### config.mk
export PLATFORM = asap7
export DESIGN_NAME = dmem_block_ctrl
export DESIGN_NICKNAME = d
export VERILOG_FILES = /design/src/rtl/dmem_block_ctrl.sv
export SDC_FILE = /design/constraint.sdc
export NUM_CORES = 2
export LEC_CHECK = 0
export ABC_AREA = 0
export BUFFER_PORTS_ARGS = -buffer_cell BUFx3_ASAP7_75t_R
export CAP_MARGIN = 20
export CELL_PAD_IN_SITES_DETAIL_PLACEMENT = 1
export CELL_PAD_IN_SITES_GLOBAL_PLACEMENT = 2
export CORE_UTILIZATION = 42
export CORNER = BC
export CTS_BUF_LIST = BUFx4_ASAP7_75t_R
export CTS_CLUSTER_SIZE = 12
export DETAILED_ROUTE_END_ITERATION = 8
export GPL_ROUTABILITY_DRIVEN = 0
export GPL_TIMING_DRIVEN = 0
export PLACE_DENSITY_LB_ADDON = 0.1
export SLEW_MARGIN = 40
export SYNTH_ARGS = -nofsm -noshare
export SYNTH_HDL_FRONTEND = slang
export SYNTH_SLANG_ARGS = --single-unit
### constraint.sdc
# times in ps, capacitances in fF
create_clock -name clock -period 260 [get_ports clock]
set_input_delay 26 -clock clock [delete_from_list [all_inputs] [get_ports clock]]
set_output_delay 26 -clock clock [all_outputs]
set_load 2 [all_outputs]
### src/rtl/dmem_block_ctrl.sv
// Block-organised data memory behind the data cache.
// Serves one block read or write at a time with a fixed, counted latency.
module dmem_block_ctrl #(
  parameter int ADDR_W  = 6,
  parameter int BLOCK_W = 32,
  parameter int LATENCY = 5
) (
  input  logic               clock,
  input  logic               reset,
  input  logic               read,
  input  logic               write,
  input  logic [ADDR_W-1:0]  address,
  input  logic [BLOCK_W-1:0] writedata,
  output logic [BLOCK_W-1:0] readdata,
  output logic               busywait,
  output logic               protocol_err
);

  localparam int DEPTH = 1 << ADDR_W;

  typedef enum logic [1:0] {
    S_IDLE,
    S_BUSY,
    S_DONE
  } state_e;

  state_e               state_q, state_d;
  logic [7:0]           cnt_q, cnt_d;
  logic [ADDR_W-1:0]    addr_q, addr_d;
  logic [BLOCK_W-1:0]   wdata_q, wdata_d;
  logic [BLOCK_W-1:0]   rdata_q, rdata_d;
  logic                 wr_q, wr_d;
  logic                 perr_q, perr_d;
  logic                 mem_we;
  logic [BLOCK_W-1:0]   mem_q [DEPTH];

  always_comb begin
    state_d = state_q;
    cnt_d   = cnt_q;
    addr_d  = addr_q;
    wdata_d = wdata_q;
    rdata_d = rdata_q;
    wr_d    = wr_q;
    perr_d  = 1'b0;
    mem_we  = 1'b0;
    unique case (state_q)
      S_IDLE: begin
        if (read || write) begin
          addr_d  = address;
          wdata_d = writedata;
          // A simultaneous read+write is served as a read only
          wr_d    = write & ~read;
          perr_d  = read & write;
          cnt_d   = 8'(LATENCY - 1);
          state_d = S_BUSY;
        end
      end
      S_BUSY: begin
        cnt_d = cnt_q - 8'd1;
        if (cnt_q == 8'd0) begin
          cnt_d   = 8'd0;
          state_d = S_DONE;
          if (wr_q) mem_we = 1'b1;
          else      rdata_d = mem_q[addr_q];
        end
      end
      S_DONE: begin
        state_d = S_IDLE;
      end
      default: begin
        state_d = S_IDLE;
      end
    endcase
  end

  always_ff @(posedge clock or negedge reset) begin
    if (!reset) begin
      state_q <= S_IDLE;
      cnt_q   <= '0;
      addr_q  <= '0;
      wdata_q <= '0;
      rdata_q <= '0;
      wr_q    <= 1'b0;
      perr_q  <= 1'b0;
    end else begin
      state_q <= state_d;
      cnt_q   <= cnt_d;
      addr_q  <= addr_d;
      wdata_q <= wdata_d;
      rdata_q <= rdata_d;
      wr_q    <= wr_d;
      perr_q  <= perr_d;
    end
  end

  always_ff @(posedge clock or negedge reset) begin
    if (!reset) begin
      for (int i = 0; i < DEPTH; i++) mem_q[i] <= '0;
    end else if (mem_we) begin
      mem_q[addr_q] <= wdata_q;
    end
  end

  // IDLE answers a new request combinationally so the cache stalls at once
  assign busywait = (state_q == S_BUSY) ||
                    ((state_q == S_IDLE) && (read || write));

  assign readdata     = rdata_q;
  assign protocol_err = perr_q;

endmodule

==> results_dict.tcl <==
set metrics [dict create \
    ys_seq_area_frac 0.503 \
    drive_above_1_share 0.286 \
    die_height_um 63.8 \
    fin_nets 13600 \
    ys_top_cells_by_area "DFFASRHQNx1 (50%), AOI21x1 (15%), AND3x1 (11%)" \
    root_buffer "BUFx4" \
    total_power_mw 53.6 \
    m3_length_mm 41.1 \
    start_util 0.422 \
    start_kind "primary input" \
    numCtsBuffers 382 \
    maxSlewHeadroom 0.0725 \
    syn2layout_area_growth_pct 19.0 \
    dpl_cell_area_um2 1730 \
    required_ps 409 \
    cts_buffer_depth 4 \
    worstSkewPairLatency_ps 136 \
    failed_checks "negative setup slack" \
    grt_max_degree 100 \
    crit_path_top_delay_cell "BUFx16f" \
    diodes 0 \
    fmax_mhz 2700 \
    worstHoldPathType "primary input to asynchronous set/reset pin" \
    drc 0 \
    finalSetupTns_ps -137441 \
    die_area_um2 4070 \
    portBuffers 75 \
    synth_area_um2 1610 \
    dpl.cell_count 13100 \
    vias_per_cell 10.5 \
    synth.most_common_cell "DFFASRHQNx1" \
    firstDrtPassIters 6 \
    max_cap_violations 0 \
    placementRows 228 \
    ys_ff_latch 2130 \
    syn_inst 10200 \
    synth.top_cell.area_share 0.503 \
    post-route-period-util 1.43 \
    path_cells "BUFx12 -> BUFx2 -> BUFx2 -> BUFx2 -> BUFx2 -> BUFx2 -> BUFx2 -> BUFx2 -> BUFx16f -> BUFx16f -> BUFx16f -> BUFx16f -> BUFx16f -> BUFx16f -> BUFx16f -> BUFx16f" \
    slew_violations 0 \
    post_drt_wl_per_cell_um 6.63 \
    arrival_ps 520 \
    crit_fanout 79 \
    endpoint_kind "asynchronous set/reset pin" \
    core-area_um2 3800 \
    skew_ps 11.8 \
    dp_hpwl_mm 64.6 \
    cp.buffers_inverters 16 \
    outcome "finished, violations left" \
    async_flop_share 1.00 \
    htreeDepth 5 \
    grtUsageTotal 0.271 \
    yosys.area.top_type "DFFASRHQNx1" \
    routed_wl_mm 96.3 \
    wl_m4_mm 21.7 \
    grt_pass1_wl_mm 117 \
    clkSlewWorstSetupHoldPaths_ps 14 \
    drt_iter0_markers 4837 \
    postLayoutSetupSlackWorst_ps -111 \
    pre_cts_ws_ps -197 \
    cpPeakStageDelay_ps 34 \
    finalInstanceArea_um2 1910 \
    first_global_vias 117000 \
    die_w_um 63.8 \
    yosys-top-cells-count "DFFASRHQNx1 (2,130), AND3x1 (2,070), AOI21x1 (2,049)" \
    rsz0062_at_grt "yes" \
    worstMarginPinSlew_ps 297 \
    min_period_ps 371 \
    post_synth_num_cell_types 41 \
    wl_m2_mm 23.6 \
    leakage_nw 965 \
    clock_sinks 2130 \
    vias 153000 \
    yosysWarnings 1 \
    pin_count 76 \
    setup_viol 2488 \
    crit_family "buffers and inverters" \
    crit_type "primary input to asynchronous set/reset pin" \
    ir_worst_vdd_uv 16100 \
    postRouteAntennaNets 0 \
    crit_top_cell "BUFx16f" \
    cts_tree "done" \
    synthFlopType "DFFASRHQNx1" \
    power_density_nw_per_um2 28000 \
    grt_overflow 0 \
    hold_violations 0 \
    fin_cells 14500 \
    avgSynthCellArea_um2 0.158 \
]
state kept, by name (all words and copies together) (netlist names):
name,flops
protocol_err,1
addr_q,6
readdata,32
wdata_q,32
wr_q,1
state_q,2
cnt_q,8
mem_q,2048
area by class of cell:
| cell class | instances | area, µm² |
|---|---|---|
| Buffer | 1239 | 126 |
| Multi-Input combinational cell | 6686 | 704 |
| Clock buffer | 580 | 59.2 |
| Inverter | 124 | 5.66 |
| Fill cell | 24200 | 1890 |
| Sequential cell | 2130 | 807 |
| Tie cell | 2130 | 93.2 |
| Clock inverter | 70 | 4.16 |
| Timing Repair Buffer | 876 | 92.2 |
| Tap cell | 686 | 20.0 |
cells by family (layout without fill, tap and decap cells):
group           count (synthesis)  count (layout)  synth area share
compound gates               3589            3589             0.264
xor+xnor                        3               3          0.000300
buf+inv                      1367            2889            0.0632
flops                        2130            2130             0.503
other cells                     1            2130         0.0000272
simple gates                 3094            3094             0.170
timing repair:
action / CTS / global route
hold buffers: 398 / 3
gates cloned: 7 / 28
pin swaps: 109 / 81
setup buffers: 204 / 120
endpoints found under the hold margin: 692 / 99
endpoints found under the setup margin: 2091 / 2614
through the flow:
stage / utilization / hold WS (ps)
floorplan: - / 9.10
global placement: 0.454 / 37.9
detailed placement: 0.456 / 29.6
CTS: 0.494 / 0.0643
global route: 0.503 / 0.712
finish: 0.503 / 2.20
worst paths after layout:
kind                                     from     endpoint  slack (ps)  cells after the start
worst max-delay path                    reset  mem_q[2043]        -111                     16
worst min-delay path                    reset  mem_q[1196]           2                      9
worst max register to register      addr_q[1]  mem_q[1588]         -91                      9
worst min register to register     mem_q[756]   mem_q[756]          38                      1
max in group clock                  addr_q[1]  mem_q[1588]         -91                      9
min in group clock              writedata[29]  wdata_q[29]          13                     10
metal layers:
layer  vias up  part of all wire  track usage
M7           -            0.0013     0.000609
M6          31            0.0079      0.00341
M5         489             0.093        0.147
M4        3827              0.23        0.232
M3       19900              0.43        0.493
M2       87000              0.25        0.484
M1       41400                 -            -
where the power goes:
group	total, mW	switching (mW)	internal [mW]
Sequential	13.1	1.99	11.1
Clock	10.4	5.11	5.33
Combinational	30.1	20.8	9.26
Total	53.6	27.9	25.7
worst min-delay path: cells and delay by family:
family | cells | cell delay (ps)
buf+inv | 9 | 122
layout by cell type, fill, tap and decap left out, drive strengths merged:
cell,instances
AND2,248
AND3,2071
AND4,23
AND5,10
AO21,484
AO22,8
AO221,18
AO222,4
AO32,12
AOI21,2049
AOI211,1
AOI22,35
BUF,2695
DFFASRHQN,2130
INV,194
NAND2,208
NOR2,58
OA21,126
OA211,267
OA22,335
OA222,43
OA31,10
OA33,2
OAI21,19
OAI22,176
OR2,18
OR3,415
OR4,39
OR5,4
TIEHI,2130
XNOR2,3
(Power assumes the default switching activity.)
